This run uses the ASAP7 PDK with modified .lib files. The gates' delay, capacitance and power values were changed, so the results differ from those of the original ASAP7. The other PDK files (.lef, .gds, wire RC) are unchanged.

[config.mk]
export PLATFORM = asap7
export DESIGN_NAME = tx_frame_scheduler
export DESIGN_NICKNAME = d
export VERILOG_FILES = /design/src/rtl/tx_frame_scheduler.sv
export SDC_FILE = /design/constraint.sdc
export NUM_CORES = 1
export LEC_CHECK = 0
export BUFFER_PORTS_ARGS = -buffer_cell BUFx2_ASAP7_75t_R
export CAP_MARGIN = 5
export CORE_MARGIN = 1
export CORE_UTILIZATION = 31
export CORNER = TC
export DETAILED_ROUTE_END_ITERATION = 16
export PLACE_DENSITY = 0.54
export SLEW_MARGIN = 25
export SYNTH_ARGS = -nofsm -noshare
export SYNTH_HDL_FRONTEND = slang
export SYNTH_SLANG_ARGS = --single-unit
export TC_NLDM_LIB_FILES = /design/modified/asap7sc7p5t_AO_RVT_TT_nldm_211120.lib /design/modified/asap7sc7p5t_INVBUF_RVT_TT_nldm_220122.lib /design/modified/asap7sc7p5t_OA_RVT_TT_nldm_211120.lib /design/modified/asap7sc7p5t_SIMPLE_RVT_TT_nldm_211120.lib /design/modified/asap7sc7p5t_SEQ_RVT_TT_nldm_220123.lib
[constraint.sdc]
# times in ps, capacitances in fF
create_clock -name clk_1M024 -period 430 [get_ports clk_1M024]
set_input_delay 21.5 -clock clk_1M024 [delete_from_list [all_inputs] [get_ports clk_1M024]]
set_output_delay 21.5 -clock clk_1M024 [all_outputs]
set_load 0.5 [all_outputs]
[src/rtl/tx_frame_scheduler.sv]
// tx_frame_scheduler: self-contained AXI-Stream frame source for Tx link bring-up.
// Each frame is PREAMBLE_LEN preamble bytes, one header byte {mode, frame_cnt[3:0]},
// then PAYLOAD_LEN bytes from a free-running LFSR, followed by a fixed idle gap.
// Optional build macro TX_FRAME_CRC_EN appends a CRC-8 byte (poly 0x07, init 0x00,
// MSB-first) over header+payload and moves tlast onto it.
// All stream outputs are registered; tready never reaches tvalid combinationally.

module tx_frame_scheduler #(
    parameter int unsigned PREAMBLE_LEN  = 4,
    parameter logic [7:0]  PREAMBLE_BYTE = 8'hAA,
    parameter int unsigned PAYLOAD_LEN   = 16,
    parameter int unsigned GAP_CYCLES    = 32
) (
    input  logic        clk_1M024,
    input  logic        rst_n_1M024,
    input  logic        en,
    input  logic [3:0]  MODE_CTRL,
    output logic [7:0]  data_tdata,
    output logic        data_tvalid,
    input  logic        data_tready,
    output logic        data_tlast,
    output logic        data_tuser,
    output logic [3:0]  mode_latched,
    output logic [15:0] frame_cnt,
    output logic        busy
);

    typedef enum logic [2:0] {
        ST_IDLE,
        ST_PREAMBLE,
        ST_HEADER,
        ST_PAYLOAD,
`ifdef TX_FRAME_CRC_EN
        ST_CRC,
`endif
        ST_GAP
    } state_t;

    // Terminal values of the shared byte/cycle counter in each state.
    localparam logic [7:0] PRE_LAST = 8'(PREAMBLE_LEN - 1);
    localparam logic [7:0] PAY_LAST = 8'(PAYLOAD_LEN - 1);
    // A zero-length gap still occupies one cycle, so both 0 and 1 end after one cycle.
    localparam logic [7:0] GAP_LAST = (GAP_CYCLES == 0) ? 8'd0 : 8'(GAP_CYCLES - 1);

    // Fibonacci LFSR, shift left, new bit0 = b7^b5^b4^b3.
    function automatic logic [7:0] lfsr_step(input logic [7:0] v);
        return {v[6:0], v[7] ^ v[5] ^ v[4] ^ v[3]};
    endfunction

`ifdef TX_FRAME_CRC_EN
    // CRC-8, poly 0x07, one byte folded in MSB-first.
    function automatic logic [7:0] crc8_byte(input logic [7:0] crc, input logic [7:0] data);
        logic [7:0] c;
        c = crc ^ data;
        for (int i = 0; i < 8; i++) begin
            c = c[7] ? ((c << 1) ^ 8'h07) : (c << 1);
        end
        return c;
    endfunction

    logic [7:0] r_crc;
`endif

    state_t      r_state;
    logic [7:0]  r_cnt;
    logic [7:0]  r_lfsr;
    logic [7:0]  r_tdata;
    logic        r_tvalid;
    logic        r_tlast;
    logic        r_tuser;
    logic [3:0]  r_mode;
    logic [15:0] r_frame_cnt;
    logic        r_busy;

    logic        w_xfer;
    logic        w_mode_legal;
    logic        w_start;
    logic [7:0]  w_header;
    logic [7:0]  w_lfsr_next;

    assign w_xfer       = r_tvalid && data_tready;
    assign w_mode_legal = (MODE_CTRL == 4'b0001) || (MODE_CTRL == 4'b0010) ||
                          (MODE_CTRL == 4'b0100);
    // Mode latch points: IDLE, or the final cycle of the inter-frame gap.
    assign w_start      = en && w_mode_legal &&
                          ((r_state == ST_IDLE) || ((r_state == ST_GAP) && (r_cnt == GAP_LAST)));
    assign w_header     = {r_mode, r_frame_cnt[3:0]};
    assign w_lfsr_next  = lfsr_step(r_lfsr);

    // Frame sequencer: state, counters and every stream output in one registered block.
    // NOTE: all state here is updated with non-blocking assignments so every register
    // samples the pre-edge values; blocking ones would make results depend on statement order.
    always_ff @(posedge clk_1M024 or negedge rst_n_1M024) begin
        if (!rst_n_1M024) begin
            r_state     <= ST_IDLE;
            r_cnt       <= 8'd0;
            r_lfsr      <= 8'hFF;
            r_tdata     <= 8'd0;
            r_tvalid    <= 1'b0;
            r_tlast     <= 1'b0;
            r_tuser     <= 1'b0;
            r_mode      <= 4'b0001;
            r_frame_cnt <= 16'd0;
            r_busy      <= 1'b0;
`ifdef TX_FRAME_CRC_EN
            r_crc       <= 8'd0;
`endif
        end else if (w_start) begin
            // Present the first preamble byte on the very next cycle.
            r_state  <= ST_PREAMBLE;
            r_mode   <= MODE_CTRL;
            r_cnt    <= 8'd0;
            r_tdata  <= PREAMBLE_BYTE;
            r_tvalid <= 1'b1;
            r_tuser  <= 1'b1;
            r_tlast  <= 1'b0;
            r_busy   <= 1'b1;
`ifdef TX_FRAME_CRC_EN
            r_crc    <= 8'd0;
`endif
        end else begin
            case (r_state)
                ST_IDLE: begin
                    r_busy <= 1'b0;
                end

                ST_PREAMBLE: begin
                    if (w_xfer) begin
                        r_tuser <= 1'b0;
                        if (r_cnt == PRE_LAST) begin
                            r_state <= ST_HEADER;
                            r_cnt   <= 8'd0;
                            r_tdata <= w_header;
                        end else begin
                            r_cnt <= r_cnt + 8'd1;
                        end
                    end
                end

                ST_HEADER: begin
                    if (w_xfer) begin
                        r_state <= ST_PAYLOAD;
                        r_cnt   <= 8'd0;
                        r_tdata <= r_lfsr;
`ifdef TX_FRAME_CRC_EN
                        r_crc   <= crc8_byte(r_crc, r_tdata);
`else
                        r_tlast <= (PAY_LAST == 8'd0);
`endif
                    end
                end

                ST_PAYLOAD: begin
                    if (w_xfer) begin
                        // The LFSR keeps running across frames; it is only seeded by reset.
                        r_lfsr <= w_lfsr_next;
`ifdef TX_FRAME_CRC_EN
                        r_crc  <= crc8_byte(r_crc, r_tdata);
`endif
                        if (r_cnt == PAY_LAST) begin
                            r_cnt <= 8'd0;
`ifdef TX_FRAME_CRC_EN
                            r_state <= ST_CRC;
                            r_tdata <= crc8_byte(r_crc, r_tdata);
                            r_tlast <= 1'b1;
`else
                            r_state     <= ST_GAP;
                            r_tdata     <= 8'd0;
                            r_tvalid    <= 1'b0;
                            r_tlast     <= 1'b0;
                            r_frame_cnt <= r_frame_cnt + 16'd1;
`endif
                        end else begin
                            r_cnt   <= r_cnt + 8'd1;
                            r_tdata <= w_lfsr_next;
`ifndef TX_FRAME_CRC_EN
                            r_tlast <= ((r_cnt + 8'd1) == PAY_LAST);
`endif
                        end
                    end
                end

`ifdef TX_FRAME_CRC_EN
                ST_CRC: begin
                    if (w_xfer) begin
                        r_state     <= ST_GAP;
                        r_cnt       <= 8'd0;
                        r_tdata     <= 8'd0;
                        r_tvalid    <= 1'b0;
                        r_tlast     <= 1'b0;
                        r_frame_cnt <= r_frame_cnt + 16'd1;
                    end
                end
`endif

                ST_GAP: begin
                    // Reaching here on the last gap cycle means no restart: fall back to IDLE.
                    if (r_cnt == GAP_LAST) begin
                        r_state <= ST_IDLE;
                        r_cnt   <= 8'd0;
                        r_busy  <= 1'b0;
                    end else begin
                        r_cnt <= r_cnt + 8'd1;
                    end
                end

                default: begin
                    r_state  <= ST_IDLE;
                    r_tvalid <= 1'b0;
                    r_busy   <= 1'b0;
                end
            endcase
        end
    end

    assign data_tdata   = r_tdata;
    assign data_tvalid  = r_tvalid;
    assign data_tlast   = r_tlast;
    assign data_tuser   = r_tuser;
    assign mode_latched = r_mode;
    assign frame_cnt    = r_frame_cnt;
    assign busy         = r_busy;

endmodule

[asap7_excerpts/config.mk]
# From asap7/config.mk (excerpt)
# A value set with ?= is a default, which the design's own settings replace.
export DONT_USE_CELLS          = *x1p*_ASAP7* *xp*_ASAP7*
export DONT_USE_CELLS          += SDF* ICG*
export PLACE_DENSITY ?= 0.60
export MIN_ROUTING_LAYER       ?= M2
export MIN_CLK_ROUTING_LAYER   ?= M4
export MAX_ROUTING_LAYER       ?= M7
[asap7_excerpts/tech.lef]
# From asap7/lef/asap7_tech_1x_201209.lef (excerpt)
LAYER M1
  TYPE ROUTING ;
  DIRECTION VERTICAL ;
  PITCH 0.036 ;
  WIDTH 0.018 ;
END M1
LAYER M2
  TYPE ROUTING ;
  DIRECTION HORIZONTAL ;
  WIDTH 0.018 ;
  PITCH 0.045 0.036 ;
END M2
LAYER M3
  TYPE ROUTING ;
  DIRECTION VERTICAL ;
  PITCH 0.036 ;
  WIDTH 0.018 ;
END M3
LAYER M4
  TYPE ROUTING ;
  DIRECTION HORIZONTAL ;
  PITCH 0.048 ;
  WIDTH 0.024 ;
END M4
LAYER M5
  TYPE ROUTING ;
  DIRECTION VERTICAL ;
  PITCH 0.048 ;
  WIDTH 0.024 ;
END M5
LAYER M6
  TYPE ROUTING ;
  DIRECTION HORIZONTAL ;
  PITCH 0.064 ;
  WIDTH 0.032 ;
END M6
LAYER M7
  TYPE ROUTING ;
  DIRECTION VERTICAL ;
  PITCH 0.064 ;
  WIDTH 0.032 ;
  TYPE ROUTING ;
  DIRECTION VERTICAL ;
END M7
# From asap7/lef/asap7sc7p5t_28_R_1x_220121a.lef (excerpt)
SITE asap7sc7p5t
  CLASS CORE ;
  SIZE 0.054 BY 0.270 ;
END asap7sc7p5t
[asap7_excerpts/setRC.tcl]
# From asap7/setRC.tcl (excerpt)
# Resistance in kohm and capacitance in fF, per um of wire. Final timing uses extracted values instead.
set_layer_rc -layer M2 -resistance 4.62311E-02 -capacitance 1.84542E-01
set_layer_rc -layer M3 -resistance 3.63251E-02 -capacitance 1.53955E-01
set_layer_rc -layer M4 -resistance 2.03083E-02 -capacitance 1.89434E-01
set_layer_rc -layer M5 -resistance 1.93005E-02 -capacitance 1.71593E-01
set_layer_rc -layer M6 -resistance 1.18619E-02 -capacitance 1.76146E-01
set_layer_rc -layer M7 -resistance 1.25311E-02 -capacitance 1.47030E-01
set_wire_rc -signal -resistance 3.23151E-02 -capacitance 1.73323E-01
set_wire_rc -clock -resistance 5.13971E-02 -capacitance 1.44549E-01
[asap7_excerpts/modified/cells.lib]
/* modified .lib: these are not the original PDK's values */
/* Excerpt of the modified library that the flow read. It holds, for a selection of cell families,
   the type with the most instances after synthesis of run 1. Some cells of the worst setup path
   after synthesis of run 1 are included. Delay tables are given for some arcs of that path, cut to
   the rows and columns near its slews and loads. Where several tables fit an arc's edges, the
   slowest sets its delay; tables that set no delay on this path are left out. Further tables are
   examples, with their first few index points only. Units and nominal conditions, the same in each
   file, are given once. Everything else is left out. */
/* /design/modified/asap7sc7p5t_AO_RVT_TT_nldm_211120.lib (modified) */
library (asap7sc7p5t_AO_RVT_TT_nldm_211120) {
  delay_model : table_lookup;
  capacitive_load_unit (1,ff);
  leakage_power_unit : "1pW";
  time_unit : "1ps";
  voltage_unit : "1V";
  input_threshold_pct_fall : 50;
  input_threshold_pct_rise : 50;
  nom_voltage : 0.7;
  output_threshold_pct_fall : 50;
  output_threshold_pct_rise : 50;
  slew_lower_threshold_pct_fall : 10;
  slew_lower_threshold_pct_rise : 10;
  slew_upper_threshold_pct_fall : 90;
  slew_upper_threshold_pct_rise : 90;
  lu_table_template (delay_template_7x7_x1) {
    variable_1 : input_net_transition;
    variable_2 : total_output_net_capacitance;
  }
  power_lut_template (power_template_7x7_x1) {
    variable_1 : input_transition_time;
    variable_2 : total_output_net_capacitance;
  }
  cell (AO21x1_ASAP7_75t_R) {
    area : 0.08748;
    leakage_power () {
      value : 165.013;
    }
    pin (Y) {
      direction : output;
      function : "(A1 * A2) + (B)";
      timing () {
        related_pin : "A1";
        timing_sense : positive_unate;
        timing_type : combinational;
        cell_rise (delay_template_7x7_x1) {
          index_1 ("5, 10");
          index_2 ("0.72, 1.44");
          values ( \
            "11.2751, 13.4881", \
            "12.0243, 14.2362" \
          );
        }
      }
      internal_power () {
        related_pin : "B";
        when : "(!A1 * !A2)";
        rise_power (power_template_7x7_x1) {
          index_1 ("5, 10");
          index_2 ("0.72, 1.44");
          values ( \
            "0.0626646, 0.0651781", \
            "0.0600854, 0.0624569" \
          );
        }
      }
    }
    pin (A1) {
      direction : input;
      capacitance : 0.633868;
      rise_capacitance : 0.633868;
      fall_capacitance : 0.624126;
    }
    pin (A2) {
      direction : input;
      capacitance : 0.649823;
      rise_capacitance : 0.649823;
      fall_capacitance : 0.649355;
    }
    pin (B) {
      direction : input;
      capacitance : 0.65064;
      rise_capacitance : 0.643541;
      fall_capacitance : 0.65064;
    }
  }
}
/* /design/modified/asap7sc7p5t_INVBUF_RVT_TT_nldm_220122.lib (modified) */
library (asap7sc7p5t_INVBUF_RVT_TT_nldm_211120) {
  lu_table_template (delay_template_7x7_x1) {
    variable_1 : input_net_transition;
    variable_2 : total_output_net_capacitance;
  }
  cell (BUFx2_ASAP7_75t_R) {
    area : 0.0729;
    leakage_power () {
      value : 114.598;
    }
    pin (Y) {
      direction : output;
      function : "A";
      timing () {
        related_pin : "A";
        timing_sense : positive_unate;
        timing_type : combinational;
        cell_rise (delay_template_7x7_x1) {
          index_1 ("5, 10, 20");
          index_2 ("1.44, 2.88, 5.76");
          values ( \
            "18.3388, 21.9293, 28.3994", \
            "20.2639, 23.7789, 30.3676", \
            "23.7622, 27.3011, 33.7426" \
          );
        }
      }
    }
    pin (A) {
      direction : input;
      capacitance : 0.65182;
      rise_capacitance : 0.65182;
      fall_capacitance : 0.651761;
    }
  }
  cell (INVx1_ASAP7_75t_R) {
    area : 0.04374;
    leakage_power () {
      value : 42.9734;
    }
    pin (Y) {
      direction : output;
      function : "!A";
      timing () {
        related_pin : "A";
        timing_sense : negative_unate;
        timing_type : combinational;
        cell_rise (delay_template_7x7_x1) {
          index_1 ("5, 10, 20");
          index_2 ("0.72, 1.44");
          values ( \
            "6.56179, 9.34919", \
            "8.26439, 11.0351", \
            "11.0135, 14.5052" \
          );
        }
      }
    }
    pin (A) {
      direction : input;
      capacitance : 0.818305;
      rise_capacitance : 0.818305;
      fall_capacitance : 0.817934;
    }
  }
}
/* /design/modified/asap7sc7p5t_OA_RVT_TT_nldm_211120.lib (modified) */
library (asap7sc7p5t_OA_RVT_TT_nldm_211120) {
  lu_table_template (delay_template_7x7_x1) {
    variable_1 : input_net_transition;
    variable_2 : total_output_net_capacitance;
  }
  cell (OA21x2_ASAP7_75t_R) {
    area : 0.10206;
    leakage_power () {
      value : 227.612;
    }
    pin (Y) {
      direction : output;
      function : "(A1 * B) + (A2 * B)";
      timing () {
        related_pin : "A1";
        timing_sense : positive_unate;
        timing_type : combinational;
        cell_rise (delay_template_7x7_x1) {
          index_1 ("5, 10, 20");
          index_2 ("1.44, 2.88, 5.76");
          values ( \
            "23.5591, 27.6782, 34.8276", \
            "25.2578, 29.3741, 36.5147", \
            "28.9551, 33.009, 40.1621" \
          );
        }
      }
    }
    pin (A1) {
      direction : input;
      capacitance : 0.676714;
      rise_capacitance : 0.667517;
      fall_capacitance : 0.676714;
    }
    pin (A2) {
      direction : input;
      capacitance : 0.713567;
      rise_capacitance : 0.712387;
      fall_capacitance : 0.713567;
    }
    pin (B) {
      direction : input;
      capacitance : 0.698638;
      rise_capacitance : 0.698638;
      fall_capacitance : 0.689435;
    }
  }
}
/* /design/modified/asap7sc7p5t_SIMPLE_RVT_TT_nldm_211120.lib (modified) */
library (asap7sc7p5t_SIMPLE_RVT_TT_nldm_211120) {
  lu_table_template (delay_template_7x7_x1) {
    variable_1 : input_net_transition;
    variable_2 : total_output_net_capacitance;
  }
  power_lut_template (power_template_7x7_x1) {
    variable_1 : input_transition_time;
    variable_2 : total_output_net_capacitance;
  }
  cell (AND2x2_ASAP7_75t_R) {
    area : 0.08748;
    leakage_power () {
      value : 187.233;
    }
    pin (Y) {
      direction : output;
      function : "(A * B)";
      timing () {
        related_pin : "A";
        timing_sense : positive_unate;
        timing_type : combinational;
        cell_rise (delay_template_7x7_x1) {
          index_1 ("5, 10, 20");
          index_2 ("1.44, 2.88, 5.76");
          values ( \
            "17.0708, 20.2186, 25.6877", \
            "18.1349, 21.2732, 26.7634", \
            "20.1629, 23.2959, 28.772" \
          );
        }
      }
    }
    pin (A) {
      direction : input;
      capacitance : 0.589658;
      rise_capacitance : 0.589658;
      fall_capacitance : 0.573526;
    }
    pin (B) {
      direction : input;
      capacitance : 0.642113;
      rise_capacitance : 0.64175;
      fall_capacitance : 0.642113;
    }
  }
  cell (NAND2x1_ASAP7_75t_R) {
    area : 0.08748;
    leakage_power () {
      value : 72.076;
    }
    pin (Y) {
      direction : output;
      function : "(!A) + (!B)";
      timing () {
        related_pin : "A";
        timing_sense : negative_unate;
        timing_type : combinational;
        cell_rise (delay_template_7x7_x1) {
          index_1 ("5, 10");
          index_2 ("0.72, 1.44, 2.88");
          values ( \
            "6.74512, 8.67185, 12.4298", \
            "7.86013, 9.8501, 13.5955" \
          );
        }
      }
    }
    pin (A) {
      direction : input;
      capacitance : 1.0793;
      rise_capacitance : 1.0793;
      fall_capacitance : 1.03983;
    }
    pin (B) {
      direction : input;
      capacitance : 1.07946;
      rise_capacitance : 1.07784;
      fall_capacitance : 1.07946;
    }
  }
  cell (NOR2x1_ASAP7_75t_R) {
    area : 0.08748;
    leakage_power () {
      value : 94.3722;
    }
    pin (Y) {
      direction : output;
      function : "(!A * !B)";
      timing () {
        related_pin : "A";
        timing_sense : negative_unate;
        timing_type : combinational;
        cell_rise (delay_template_7x7_x1) {
          index_1 ("5, 10, 20");
          index_2 ("0.72, 1.44");
          values ( \
            "7.31197, 9.52236", \
            "8.49657, 10.7244", \
            "10.3774, 12.8564" \
          );
        }
      }
    }
    pin (A) {
      direction : input;
      capacitance : 0.931265;
      rise_capacitance : 0.896281;
      fall_capacitance : 0.931265;
    }
    pin (B) {
      direction : input;
      capacitance : 0.945977;
      rise_capacitance : 0.945977;
      fall_capacitance : 0.94368;
    }
  }
  cell (OR3x1_ASAP7_75t_R) {
    area : 0.08748;
    leakage_power () {
      value : 96.8108;
    }
    pin (Y) {
      direction : output;
      function : "(A) + (B) + (C)";
    }
    pin (A) {
      direction : input;
      capacitance : 0.727556;
      rise_capacitance : 0.727556;
      fall_capacitance : 0.724977;
    }
    pin (B) {
      direction : input;
      capacitance : 0.680266;
      rise_capacitance : 0.666344;
      fall_capacitance : 0.680266;
    }
    pin (C) {
      direction : input;
      capacitance : 0.680618;
      rise_capacitance : 0.665397;
      fall_capacitance : 0.680618;
    }
  }
  cell (OR3x2_ASAP7_75t_R) {
    area : 0.10206;
    pin (Y) {
      direction : output;
      function : "(A) + (B) + (C)";
      timing () {
        related_pin : "B";
        timing_sense : positive_unate;
        timing_type : combinational;
        cell_fall (delay_template_7x7_x1) {
          index_1 ("5, 10, 20");
          index_2 ("2.88, 5.76, 11.52, 23.04");
          values ( \
            "31.1022, 36.4687, 45.3852, 61.398", \
            "32.0523, 37.4123, 46.3592, 62.3693", \
            "33.9756, 39.3468, 48.3057, 64.3223" \
          );
        }
      }
    }
    pin (A) {
      direction : input;
      capacitance : 0.727496;
      rise_capacitance : 0.727496;
      fall_capacitance : 0.726582;
    }
    pin (B) {
      direction : input;
      capacitance : 0.677868;
      rise_capacitance : 0.663881;
      fall_capacitance : 0.677868;
    }
    pin (C) {
      direction : input;
      capacitance : 0.713978;
      rise_capacitance : 0.699741;
      fall_capacitance : 0.713978;
    }
  }
  cell (OR4x1_ASAP7_75t_R) {
    area : 0.10206;
    pin (Y) {
      direction : output;
      function : "(A) + (B) + (C) + (D)";
      timing () {
        related_pin : "D";
        timing_sense : positive_unate;
        timing_type : combinational;
        cell_fall (delay_template_7x7_x1) {
          index_1 ("20, 40, 80");
          index_2 ("1.44, 2.88, 5.76, 11.52");
          values ( \
            "35.3388, 40.6825, 49.6292, 65.5938", \
            "38.093, 43.4097, 52.3536, 68.3142", \
            "42.1625, 47.69, 56.7801, 72.8834" \
          );
        }
      }
    }
    pin (A) {
      direction : input;
      capacitance : 0.733295;
      rise_capacitance : 0.733295;
      fall_capacitance : 0.728773;
    }
    pin (B) {
      direction : input;
      capacitance : 0.678782;
      rise_capacitance : 0.665521;
      fall_capacitance : 0.678782;
    }
    pin (C) {
      direction : input;
      capacitance : 0.673766;
      rise_capacitance : 0.660546;
      fall_capacitance : 0.673766;
    }
    pin (D) {
      direction : input;
      capacitance : 0.697695;
      rise_capacitance : 0.682394;
      fall_capacitance : 0.697695;
    }
  }
  cell (OR5x1_ASAP7_75t_R) {
    area : 0.11664;
    pin (Y) {
      direction : output;
      function : "(A) + (B) + (C) + (D) + (E)";
      timing () {
        related_pin : "E";
        timing_sense : positive_unate;
        timing_type : combinational;
        cell_fall (delay_template_7x7_x1) {
          index_1 ("10, 20, 40, 80");
          index_2 ("1.44, 2.88, 5.76");
          values ( \
            "41.3513, 47.2529, 56.8605", \
            "42.8821, 48.7788, 58.3849", \
            "45.51, 51.3984, 61.0032", \
            "49.5043, 55.4749, 65.1681" \
          );
        }
      }
    }
    pin (A) {
      direction : input;
      capacitance : 0.635493;
      rise_capacitance : 0.635493;
      fall_capacitance : 0.633815;
    }
    pin (B) {
      direction : input;
      capacitance : 0.57769;
      rise_capacitance : 0.563532;
      fall_capacitance : 0.57769;
    }
    pin (C) {
      direction : input;
      capacitance : 0.575647;
      rise_capacitance : 0.561083;
      fall_capacitance : 0.575647;
    }
    pin (D) {
      direction : input;
      capacitance : 0.576422;
      rise_capacitance : 0.56216;
      fall_capacitance : 0.576422;
    }
    pin (E) {
      direction : input;
      capacitance : 0.622311;
      rise_capacitance : 0.607016;
      fall_capacitance : 0.622311;
    }
  }
  cell (TIEHIx1_ASAP7_75t_R) {
    area : 0.04374;
    leakage_power () {
      value : 0.771613;
    }
    pin (H) {
      direction : output;
      function : "1";
    }
  }
  cell (XNOR2x1_ASAP7_75t_R) {
    area : 0.17496;
    pin (Y) {
      direction : output;
      function : "(A * B) + (!A * !B)";
      timing () {
        related_pin : "B";
        timing_sense : negative_unate;
        timing_type : combinational;
        when : "!A";
        cell_rise (delay_template_7x7_x1) {
          index_1 ("20, 40");
          index_2 ("0.72, 1.44");
          values ( \
            "16.9076, 20.6894", \
            "21.2302, 25.7219" \
          );
        }
      }
    }
    pin (A) {
      direction : input;
      capacitance : 1.89945;
      rise_capacitance : 1.85795;
      fall_capacitance : 1.89945;
    }
    pin (B) {
      direction : input;
      capacitance : 1.89544;
      rise_capacitance : 1.8818;
      fall_capacitance : 1.89544;
    }
  }
  cell (XNOR2x2_ASAP7_75t_R) {
    area : 0.16038;
    leakage_power () {
      value : 376.094;
    }
    pin (Y) {
      direction : output;
      function : "(A * B) + (!A * !B)";
      internal_power () {
        related_pin : "B";
        when : "!A";
        rise_power (power_template_7x7_x1) {
          index_1 ("5, 10");
          index_2 ("1.44, 2.88");
          values ( \
            "0.352578, 0.358221", \
            "0.349727, 0.355136" \
          );
        }
      }
    }
    pin (A) {
      direction : input;
      capacitance : 1.21582;
      rise_capacitance : 1.21049;
      fall_capacitance : 1.21582;
    }
    pin (B) {
      direction : input;
      capacitance : 1.17544;
      rise_capacitance : 1.17544;
      fall_capacitance : 1.04471;
    }
  }
}
/* /design/modified/asap7sc7p5t_SEQ_RVT_TT_nldm_220123.lib (modified) */
library (asap7sc7p5t_SEQ_RVT_TT_nldm_220123) {
  lu_table_template (delay_template_7x7) {
    variable_1 : input_net_transition;
    variable_2 : total_output_net_capacitance;
  }
  power_lut_template (passive_power_template_7x1) {
    variable_1 : input_transition_time;
  }
  cell (DFFASRHQNx1_ASAP7_75t_R) {
    area : 0.37908;
    leakage_power () {
      value : 302.983;
    }
    pin (QN) {
      direction : output;
      function : "IQN";
      timing () {
        related_pin : "CLK";
        timing_sense : non_unate;
        timing_type : rising_edge;
        cell_fall (delay_template_7x7) {
          index_1 ("5, 10");
          index_2 ("2.88, 5.76, 11.52");
          values ( \
            "49.0678, 58.8711, 74.6498", \
            "50.3301, 60.1334, 75.9156" \
          );
        }
      }
    }
    pin (CLK) {
      direction : input;
      capacitance : 0.486044;
      rise_capacitance : 0.486044;
      fall_capacitance : 0.484151;
      internal_power () {
        when : "(!D * !RESETN * !SETN * !QN)";
        rise_power (passive_power_template_7x1) {
          index_1 ("5, 10");
          values ( \
            "0.176229, 0.174311" \
          );
        }
      }
    }
    pin (D) {
      direction : input;
      capacitance : 0.589763;
      rise_capacitance : 0.589763;
      fall_capacitance : 0.586693;
    }
    pin (RESETN) {
      direction : input;
      capacitance : 0.776779;
      rise_capacitance : 0.776779;
      fall_capacitance : 0.77419;
    }
    pin (SETN) {
      direction : input;
      capacitance : 1.13342;
      rise_capacitance : 1.1311;
      fall_capacitance : 1.13342;
    }
    ff (IQN,IQNN) {
      clear : "!SETN";
      clocked_on : "CLK";
      next_state : "!D";
      preset : "!RESETN";
    }
  }
}
(results with the modified .lib)
Word level (Yosys, flattened, before mapping). Index checks and enable logic that the tools add are counted.

Register bits after elaboration: 51. Latch bits: 0. Memory bits (writable): 0. Bits in read-only memories: 0. Bits of input ports: 8. Output and inout bits: 32. Word-level logic and storage cells: 97. Memories kept: 0.

Add/sub/neg operators: 2. Multipliers: 0. Div/mod/pow operators: 0. Magnitude comparators: 0. Equality and inequality tests: 20. Shifts and indexed selects: 0. Multiplexer cells: 37. Bitwise operators: 4. Reduce and logical (&&, ||, !) cells: 24.

Operators by type and width (count): 2-to-1 mux 8 bit (13); case mux 8 bit (4 select lines) (1); case mux 8 bit (3 select lines) (1); 2-to-1 mux 3 bit (7); adder 16 x 1 -> 16 bit, second input constant (1); equality test 8 x 4 -> 1 bit, second input constant (2); inequality test 3 bit, second input constant (5); case mux 3 bit (5 select lines) (1); 2-to-1 mux 1 bit (11); AND reduction 3 bit (3); adder 8 x 1 -> 8 bit, second input constant (1); equality test 8 x 2 -> 1 bit, second input constant (1); equality test 8 x 5 -> 1 bit, second input constant (1); AND reduction 4 bit (2); AND reduction 7 bit (1); equality test 3 x 2 -> 1 bit, second input constant (2); case mux 1 bit (2 select lines) (3); AND reduction 5 bit (1); nonzero test 5 bit (1); equality test 4 x 1 -> 1 bit, second input constant (1); equality test 4 x 2 -> 1 bit, second input constant (1); equality test 4 x 3 -> 1 bit, second input constant (1); logical AND 1 bit (4); inequality test 2 x 1 -> 1 bit, second input constant (2); other kinds (14) (20).

Depth between registers and ports, before layout. Gate-level depths: netlist of run 1.

Depth in word-level cells: 7. Depth in mapped cells: 8. Gate-level depth less buffers: 6.

Worst setup path before layout of run 1. OpenSTA, ideal clock, no wires.

Path kind: register -> register. Start: register r_cnt[1]. End: register r_frame_cnt[15] (netlist: frame_cnt[15]). Setup time: 20.0 ps. Data arrival time: 291.9 ps. Data required time: 410.0 ps. Path slack: 118.1 ps. Stages on the path, launching flop included: 7. Path buffers: 0. Period minus slack after synthesis: 311.9 ps. Cell sequence: DFFASRHQNx1 -> OR4x1 -> OR3x2 -> OR5x1 -> OR4x1 -> OR5x1 -> XNOR2x1.

Cells in the longest elaborated chain, start to end: 6. Elaborated cells on any way between the ends: 7. Those cells by class: eq/ne (2); bitwise (1); reduce/logical (4).

Ends and longest elaborated chain: start, declared (RTL line 65) `logic [7:0] r_cnt;`; start signal, assigned (RTL line 135) `r_cnt <= r_cnt + 8'd1;`; start signal, assigned (RTL line 174) `r_cnt <= r_cnt + 8'd1;`; start signal, assigned (RTL line 203) `r_cnt <= r_cnt + 8'd1;`; equality test 8 x 5 -> 1 bit (RTL line 86) `((r_state == ST_IDLE) || ((r_state == ST_GAP) && (r_cnt == GAP_LAST)));`; logical AND 1 bit (RTL line 86); logical OR 1 bit (RTL line 86); logical AND 1 bit (RTL line 85) `assign w_start = en && w_mode_legal &&`; NOT 1 bit (no line); AND reduction 4 bit (no line) *; end signal, assigned (RTL line 171) `r_frame_cnt <= r_frame_cnt + 16'd1;`; end, declared (RTL line 72) `logic [15:0] r_frame_cnt;`.

Every way passes the cells marked *; elsewhere a longest branch is shown, timed or not. A chain may end at the register's enable or synchronous reset.

Worst setup path after layout of run 1.
Start: register r_state[2]. End: register r_frame_cnt[6] (netlist: frame_cnt[6]).

Cells in the longest elaborated chain, start to end: 6. Elaborated cells on any way between the ends: 8. Those cells by class: eq/ne (2); bitwise (1); reduce/logical (5).

Ends and longest elaborated chain: start, declared (RTL line 64) `state_t r_state;`; start signal, assigned (RTL line 95) `r_state <= ST_IDLE;`; start signal, assigned (RTL line 110) `r_state <= ST_PREAMBLE;`; start signal, assigned (RTL line 131) `r_state <= ST_HEADER;`; equality test 3 bit (RTL line 86); logical AND 1 bit (RTL line 86); logical OR 1 bit (RTL line 86); logical AND 1 bit (RTL line 85); NOT 1 bit (no line); AND reduction 4 bit (no line) *.

Marked as above.

Use of the excerpt's cells after synthesis of run 1.
Cells by type: DFFASRHQNx1 (count 51, area of all instances 19.333 sq um); INVx1 (count 48, area of all instances 2.100 sq um); AO21x1 (count 26, area of all instances 2.274 sq um); OA21x2 (count 20, area of all instances 2.041 sq um); AND2x2 (count 20, area of all instances 1.750 sq um); NAND2x1 (count 18, area of all instances 1.575 sq um); XNOR2x2 (count 15, area of all instances 2.406 sq um); OR3x1 (count 14, area of all instances 1.225 sq um); OR5x1 (count 7, area of all instances 0.816 sq um); OR4x1 (count 7, area of all instances 0.714 sq um); NOR2x1 (count 6, area of all instances 0.525 sq um); BUFx2 (count 6, area of all instances 0.437 sq um); XNOR2x1 (count 2, area of all instances 0.350 sq um); OR3x2 (count 1, area of all instances 0.102 sq um); TIEHIx1 (count 1, area of all instances 0.044 sq um); types not in the excerpt (14) (count 64, area of all instances 7.130 sq um); all cells (count 306, area of all instances 42.821 sq um).

Slew, load and delay along the worst setup path after synthesis of run 1. OpenSTA, ideal clock, no wires.

Path kind: register -> register. Launch clock arrival: 0.0 ps.

Arc by arc: DFFASRHQNx1 (arc CLK to QN, transitions rise to fall, input transition 0.0 ps, fanout 7, output load 5.00 fF, arc delay 55.0 ps); OR4x1 (arc B to Y, transitions fall to fall, input transition 37.7 ps, fanout 3, output load 2.12 fF, arc delay 39.5 ps); OR3x2 (arc B to Y, transitions fall to fall, input transition 19.4 ps, fanout 8, output load 6.14 fF, arc delay 39.8 ps); OR5x1 (arc C to Y, transitions fall to fall, input transition 24.7 ps, fanout 4, output load 3.37 fF, arc delay 49.3 ps); OR4x1 (arc D to Y, transitions fall to fall, input transition 28.1 ps, fanout 5, output load 4.21 fF, arc delay 45.9 ps); OR5x1 (arc E to Y, transitions fall to fall, input transition 30.2 ps, fanout 1, output load 1.90 fF, arc delay 46.1 ps); XNOR2x1 (arc B to Y, transitions fall to rise, input transition 20.2 ps, fanout 1, output load 0.59 fF, arc delay 16.3 ps).

Data arrival time: 291.9 ps. Data required time: 410.0 ps. Path slack: 118.1 ps.

(results with the modified .lib)
==> results.py, run 1 <==
metrics = {
    "status": {
        "status": "finished clean",
    },
    "power_and_ir_drop": {
        "p_switching_mw": 0.3151,
        "pwr-share-clk_pct": 11.9,
        "power_switching_share_pct": 55.06,
        "p_comb_share_pct": 56.0,
        "power.leakage_nw": 37.52,
        "p_seq_share_pct": 32.1,
        "power_density_mw_per_mm2": 11140,
        "internal_power_mw": 0.2571,
        "ir_drop_v": 0.003091,
    },
    "global_routing": {
        "grt_pass1_vias": 2792,
        "overflow": 0,
        "grt_pass1_wl_um": 1395,
        "grt.total_usage_pct": 5.684,
        "grt_max_degree": 33,
    },
    "floorplanning": {
        "dieWidth_um": 13.75,
        "coreArea_um2": 136.0,
        "ios": 40,
        "die_area_um2": 189.1,
        "die_h_um": 13.75,
        "fp-row-count": 43,
        "initial_utilization_pct": 31.48,
    },
    "clocking": {
        "cts_tree": "built",
        "cts_root_buf": "BUFx4",
        "cts-buffers-inserted": 5,
        "clockBufferDepth": 2,
        "insertion_delay_ps": 68,
        "clkTransAtPathRegs_ps": 34,
        "htreeDepth": 2,
        "cts.sinks": 51,
        "cts_resized": 0,
    },
    "placed_design": {
        "dp_hpwl_um": 671.8,
        "place.gp.congestion": 0.5376,
        "pre_cts_slack_ps": 101.8,
        "io_buffers": 39,
    },
    "synthesis": {
        "yosys.area_share.simple_pct": 22.51,
        "synth-xor-area-share_pct": 7.184,
        "syn-instance-count": 306,
        "postSynthAreaPerCell_um2": 0.1399,
        "ys_warn_count": 1,
        "yosysSeqAreaShare_pct": 45.15,
        "synth_comb_area_leader": "simple AND/OR/NAND/NOR gates",
        "ys_ff_latch": 51,
        "syn_area_um2": 42.82,
        "synth_compound_area_share_pct": 18.62,
        "synthAdderAreaFrac_pct": 0,
        "synth_cell_types": 29,
    },
    "setup_path": {
        "reg2reg_from": "r_state[2]$_DFFE_PN0P_",
        "start_kind": "flop",
        "critPathMaxFanout": 12,
        "cp-startpoint": "r_state[2]$_DFFE_PN0P_",
        "crit_path_end_kind": "flop",
        "critPathKind": "reg -> reg",
        "cp.required_ps": 492,
        "crit_arrival_ps": 397,
        "crit_end": "frame_cnt[6]$_DFFE_PN0P_",
        "r2r-end": "frame_cnt[6]$_DFFE_PN0P_",
        "r2r_slack_ps": 95,
        "ff2ff_path_depth": 7,
    },
    "drt": {
        "wl_um": 863,
        "wl_per_cell_um": 1.754,
        "viasPerCell": 6.183,
        "via_count": 3042,
        "first_pass_iters": 4,
        "detail-route-antenna-nets": 0,
        "drc": 0,
        "first_iter_violations": 78,
    },
    "cells_and_area": {
        "antenna_cells": 0,
        "drive_above_1_share_pct": 32.02,
        "final_net_count": 413,
        "area_growth_pct": 20.02,
    },
    "sta": {
        "setup_viol": 0,
        "fin_crit_sh_pct": 77.83,
        "setup_ws_ps": 95.32,
        "tightest_slew_ps": 97.40,
        "fmax_mhz": 2988,
        "fin_crit_ps": 334.7,
        "drv_slew": 0,
        "hold_viol": 0,
        "rsz0062_at_grt": "no",
        "fin_skew_ps": 5.679,
        "whs_ps": 4.371,
        "slew-limit-headroom_pct": 69.56,
        "timing.setup.tns_ps": 0,
    },
    "worst_hold_path": {
        "hp-class": "in -> reg",
    },
    "run": {
        "drv_cap": 0,
    },
}
-- cells in the mapped netlist --
library cell  number  area [um2]
DFFASRHQNx1       51       19.33
INVx1             48       2.100
AO21x1            26       2.274
AND2x2            20       1.750
OA21x2            20       2.041
NAND2x1           18       1.575
XNOR2x2           15       2.406
OR3x1             14       1.225
AOI21x1           13       1.516
OR2x2             10      0.8748
AND4x1             9      0.9185
AND3x1             8      0.6998
OAI21x1            8      0.9331
OR4x1              7      0.7144
OR5x1              7      0.8165
BUFx2              6      0.4374
NOR2x1             6      0.5249
AO22x1             3      0.3937
AO32x1             2      0.2333
NAND3x1            2      0.3208
OA211x2            2      0.2333
OA222x2            2      0.3499
XNOR2x1            2      0.3499
XOR2x2             2      0.3208
AND5x1             1      0.1166
BUFx6f             1      0.1458
INVx3              1     0.07290
OR3x2              1      0.1021
TIEHIx1            1     0.04374
-- final cells by class --
| type | instances | area, um2 |
|---|---|---|
| Tie cell | 51 | 2.231 |
| Multi-Input combinational cell | 198 | 20.69 |
| Timing Repair Buffer | 49 | 3.674 |
| Fill cell | 710 | 84.65 |
| Sequential cell | 51 | 19.33 |
| Inverter | 49 | 2.172 |
| Clock inverter | 3 | 0.2770 |
| Clock buffer | 5 | 0.5103 |
| Tap cell | 86 | 2.508 |
-- metal layers --
layer	wire length (um)	vias up	track usage (%)
M1	-	1176	-
M2	362	1686	13.69
M3	412	154	10.87
M4	59	26	1.305
M5	29	0	2.054
M6	0	0	0
M7	0	-	0
-- kinds of logic (layout without fill, tap and decap cells) --
logic type | after synthesis | count (layout)
compound gates | 76 | 76
simple gates | 103 | 103
flops | 51 | 51
other cells | 1 | 51
buf+inv | 56 | 106
xor+xnor | 19 | 19
-- worst min path at each step --
stage / from / endpoint / slack [ps] / cells after the start
after detailed placement: data_tdata[5]$_DFFE_PN0P_ / data_tdata[5]$_DFFE_PN0P_ / 43 / 1
final: MODE_CTRL[0] / mode_latched[0]$_DFFE_PN1P_ / 4 / 3
after global placement: data_tdata[3]$_DFFE_PN0P_ / data_tdata[3]$_DFFE_PN0P_ / 42 / 1
after CTS: MODE_CTRL[0] / mode_latched[0]$_DFFE_PN1P_ / 3 / 3
after floorplan: rst_n_1M024 / mode_latched[0]$_DFFE_PN1P_ / 2 / 0
after global routing: MODE_CTRL[0] / mode_latched[0]$_DFFE_PN1P_ / 2 / 3
-- placed cells by master (no fill, tap or decap), types with 8 or more instances in the layout --
master       instances
AND4x1               9
AND2x2              20
AO21x1              26
TIEHIx1             51
OAI21x1              8
AND3x1               8
DFFASRHQNx1         51
XNOR2x2             15
NAND2x1             18
INVx1               48
OA21x2              20
OR3x1               14
BUFx2               46
AOI21x1             13
OR2x2               10
-- stage by stage --
| stage | power, mW | cell area, um2 | utilization, % | std cells |
|---|---|---|---|---|
| 2_1_floorplan | 0.4474 | 45.01 | - | 356 |
| 3_3_place_gp | 0.5062 | 50.10 | 36.82 | 477 |
| 3_5_place_dp | 0.5073 | 50.10 | 36.82 | 477 |
| 4_1_cts | 0.5762 | 51.39 | 37.78 | 492 |
| 5_1_grt | 0.6045 | 51.39 | 37.78 | 492 |
| 6_report | 0.5723 | 51.39 | 37.78 | 492 |
-- flip-flops by register name, indices dropped and copies added, names as in the netlist --
register	count
busy	1
data_tdata	8
data_tlast	1
data_tuser	1
data_tvalid	1
frame_cnt	16
mode_latched	4
r_cnt	8
r_lfsr	8
r_state	3
-- power by group through the flow --
stage	Combinational [mW]	Clock, mW	Sequential [mW]
finish	0.320	0.0683	0.184
global route	0.342	0.0744	0.188
CTS	0.323	0.0701	0.184
detailed placement	0.321	0	0.187
global placement	0.320	0	0.186
floorplan	0.276	0	0.171
-- worst max-delay path, stage by stage (launching register included) --
cell and delay (ps):
DFFASRHQNx1 78, INVx3 29, OR5x1 47, BUFx3 37, OR3x1 37, OR5x1 46, NOR2x1 12, XNOR2x2 42
-- repair_timing --
item	4_1_cts	5_1_grt
setup endpoints to repair	0	0
endpoints found under the hold margin	24	0
hold buffers	7	0
setup buffers	0	0
(Power assumes the default switching activity.)
==> run 2: changes to the inputs <==
--- a/config.mk
+++ b/config.mk
@@ -11,7 +11,7 @@
 export CORE_UTILIZATION = 31
 export CORNER = TC
 export DETAILED_ROUTE_END_ITERATION = 16
-export PLACE_DENSITY = 0.54
+export PLACE_DENSITY = 0.55
 export SLEW_MARGIN = 25
 export SYNTH_ARGS = -nofsm -noshare
 export SYNTH_HDL_FRONTEND = slang
==> constraint.sdc (replaced) <==
# times in ps, capacitances in fF
create_clock -name clk_1M024 -period 300 [get_ports clk_1M024]
set_input_delay 15 -clock clk_1M024 [delete_from_list [all_inputs] [get_ports clk_1M024]]
set_output_delay 15 -clock clk_1M024 [all_outputs]
set_load 0.5 [all_outputs]
(results with the modified .lib)
==> run 2 against run 1 <==
  * Routed wire length up 2.4%
  * Register-to-register slack got worse by 85 ps
  * First-iteration DRC count decreased by 33%
  * Global-route usage increased by 0.18 points
  * Clock power rose by 45%
  * Sequential share of layout area decreased by 1.3 points
  * Power increased by 48%
  * Worst setup slack lost 85 ps
  * Sequential power increased by 31%
  * Final cell count rose by 4.3%
==> results.py, run 2 (synthesis gave the netlist of run 1 again) <==
metrics = {
    "status": {
        "status": "finished clean",
    },
    "power_and_ir_drop": {
        "p_seq_share_pct": 28.6,
        "power_switching_share_pct": 54.39,
        "power.leakage_nw": 40.23,
        "internal_power_mw": 0.3850,
        "pwr-share-clk_pct": 11.8,
        "p_switching_mw": 0.4591,
        "finalPower_mw": 0.8442,
        "power_density_mw_per_mm2": 15860,
        "ir_drop_v": 0.004592,
        "p_comb_share_pct": 59.7,
    },
    "drt": {
        "first_iter_violations": 52,
        "m4WireLength_um": 50,
        "detail-route-antenna-nets": 0,
        "drt-m2-wl_um": 372,
        "wl_um": 884,
        "first_pass_iters": 2,
        "wl_per_cell_um": 1.723,
        "wl_m3_um": 435,
        "top_layer": "M5",
        "viasPerCell": 6.045,
        "drc": 0,
        "via_count": 3101,
    },
    "setup_path": {
        "cp.required_ps": 355,
        "critPathKind": "reg -> reg",
        "crit_path_end_kind": "flop",
        "start_kind": "flop",
        "ff2ff_path_depth": 7,
        "crit_arrival_ps": 345,
        "reg2reg_from": "r_state[2]$_DFFE_PN0P_",
        "r2r-end": "frame_cnt[7]$_DFFE_PN0P_",
        "crit_chain": "INVx3 -> OR5x1 -> BUFx3 -> OR3x1 -> OR2x2 -> OR4x1 -> XNOR2x2",
        "slowest_delay_ps": 57,
        "r2r_slack_ps": 10,
        "critPathMaxFanout": 12,
        "cpMaxStageDelayCell": "DFFASRHQNx1",
    },
    "clocking": {
        "cts-buffers-inserted": 5,
        "htreeDepth": 2,
        "cts_tree": "built",
        "clkTransAtPathRegs_ps": 35,
        "insertion_delay_ps": 67,
        "cts_root_buf": "BUFx4",
        "clockBufferDepth": 2,
        "cts.sinks": 51,
        "cts_resized": 0,
    },
    "floorplanning": {
        "dieWidth_um": 13.75,
        "initial_utilization_pct": 31.48,
        "die_area_um2": 189.1,
        "die_h_um": 13.75,
        "coreArea_um2": 136.0,
        "fp-row-count": 43,
        "ios": 40,
    },
    "sta": {
        "hold_viol": 0,
        "rsz0062_at_grt": "no",
        "slew-limit-headroom_pct": 44.67,
        "fmax_mhz": 3454,
        "timing.setup.tns_ps": 0,
        "fin_crit_ps": 289.6,
        "fin_crit_sh_pct": 96.52,
        "fin_skew_ps": 5.511,
        "whs_ps": 1.061,
        "drv_slew": 0,
        "setup_viol": 0,
        "tightest_slew_ps": 177.1,
    },
    "placed_design": {
        "io_buffers": 39,
        "place.gp.congestion": 0.5264,
        "placed_cells": 498,
        "dp_hpwl_um": 709.8,
    },
    "global_routing": {
        "overflow": 0,
        "grt_pass1_wl_um": 1444,
        "grt_pass1_vias": 2893,
        "grt.total_usage_pct": 5.860,
        "grt_max_degree": 32,
    },
    "cells_and_area": {
        "drive_above_1_share_pct": 35.36,
        "antenna_cells": 0,
        "area_growth_pct": 24.31,
        "largest_register_ffs": 16,
        "final_cell_mix": "DFFASRHQNx1 (51), TIEHIx1 (51), INVx1 (48)",
        "fin_util_pct": 39.13,
        "final_cells": 513,
        "final_net_count": 434,
    },
    "worst_hold_path": {
        "hp-class": "in -> async",
    },
    "run": {
        "drv_cap": 0,
    },
}
-- run 2: cell count changes in the layout (fill, tap and decap cells not counted), sizes merged --
cell / before / now
BUF: 54 / 75
-- run 2: worst max path at each step --
stage	start	endpoint	slack, ps	depth (start not counted)
4_1_cts	r_state[2]$_DFFE_PN0P_	frame_cnt[7]$_DFFE_PN0P_	12	7
6_report	r_state[2]$_DFFE_PN0P_	frame_cnt[7]$_DFFE_PN0P_	10	7
5_1_grt	r_cnt[1]$_DFFE_PN0P_	data_tdata[6]$_DFFE_PN0P_	6	8
3_3_place_gp	r_state[2]$_DFFE_PN0P_	frame_cnt[6]$_DFFE_PN0P_	17	7
2_1_floorplan	r_cnt[1]$_DFFE_PN0P_	frame_cnt[15]$_DFFE_PN0P_	-11	6
3_5_place_dp	r_cnt[2]$_DFFE_PN0P_	frame_cnt[15]$_DFFE_PN0P_	18	6
-- run 2: through the flow --
step	area (um2)	setup slack, ps
floorplan	45.01	-11.49
global placement	51.93	16.93
detailed placement	51.93	17.56
CTS	53.23	12.10
global route	53.23	6.497
finish	53.23	10.44
-- run 2: final cells by class --
type	count	area [um2]
fillers	704	82.81
clock inverters	3	0.2770
multi-input cells	198	20.69
inverters	49	2.172
flip-flops and latches	51	19.33
well taps	86	2.508
clock buffers	5	0.5103
tie cells	51	2.231
repair buffers	70	5.511
-- run 2: worst max-delay path, delay by kind of cell (launching register included) --
kind                      cells  cell delay, ps
DFF                           1              57
xor gates and xnor gates      1              35
buffers and inverters         2              49
and+or+nand+nor               4             134
-- run 2: routing by layer --
metal	up-vias	GRT usage [%]
M1	1218	-
M2	1739	13.72
M3	121	11.81
M4	23	1.263
M5	0	1.816
M6	0	0
M7	-	0
-- run 2: timing repair --
item / CTS / global route
setup buffers: 0 / 0
hold buffers: 7 / 0
hold endpoints to repair: 25 / 0
-- run 2: power groups by stage --
stage	clock [mW]	sequential, mW	combinational [mW]
finish	0.0993	0.241	0.504
global route	0.107	0.246	0.536
CTS	0.102	0.242	0.507
detailed placement	0	0.246	0.505
global placement	0	0.246	0.503
floorplan	0	0.246	0.396
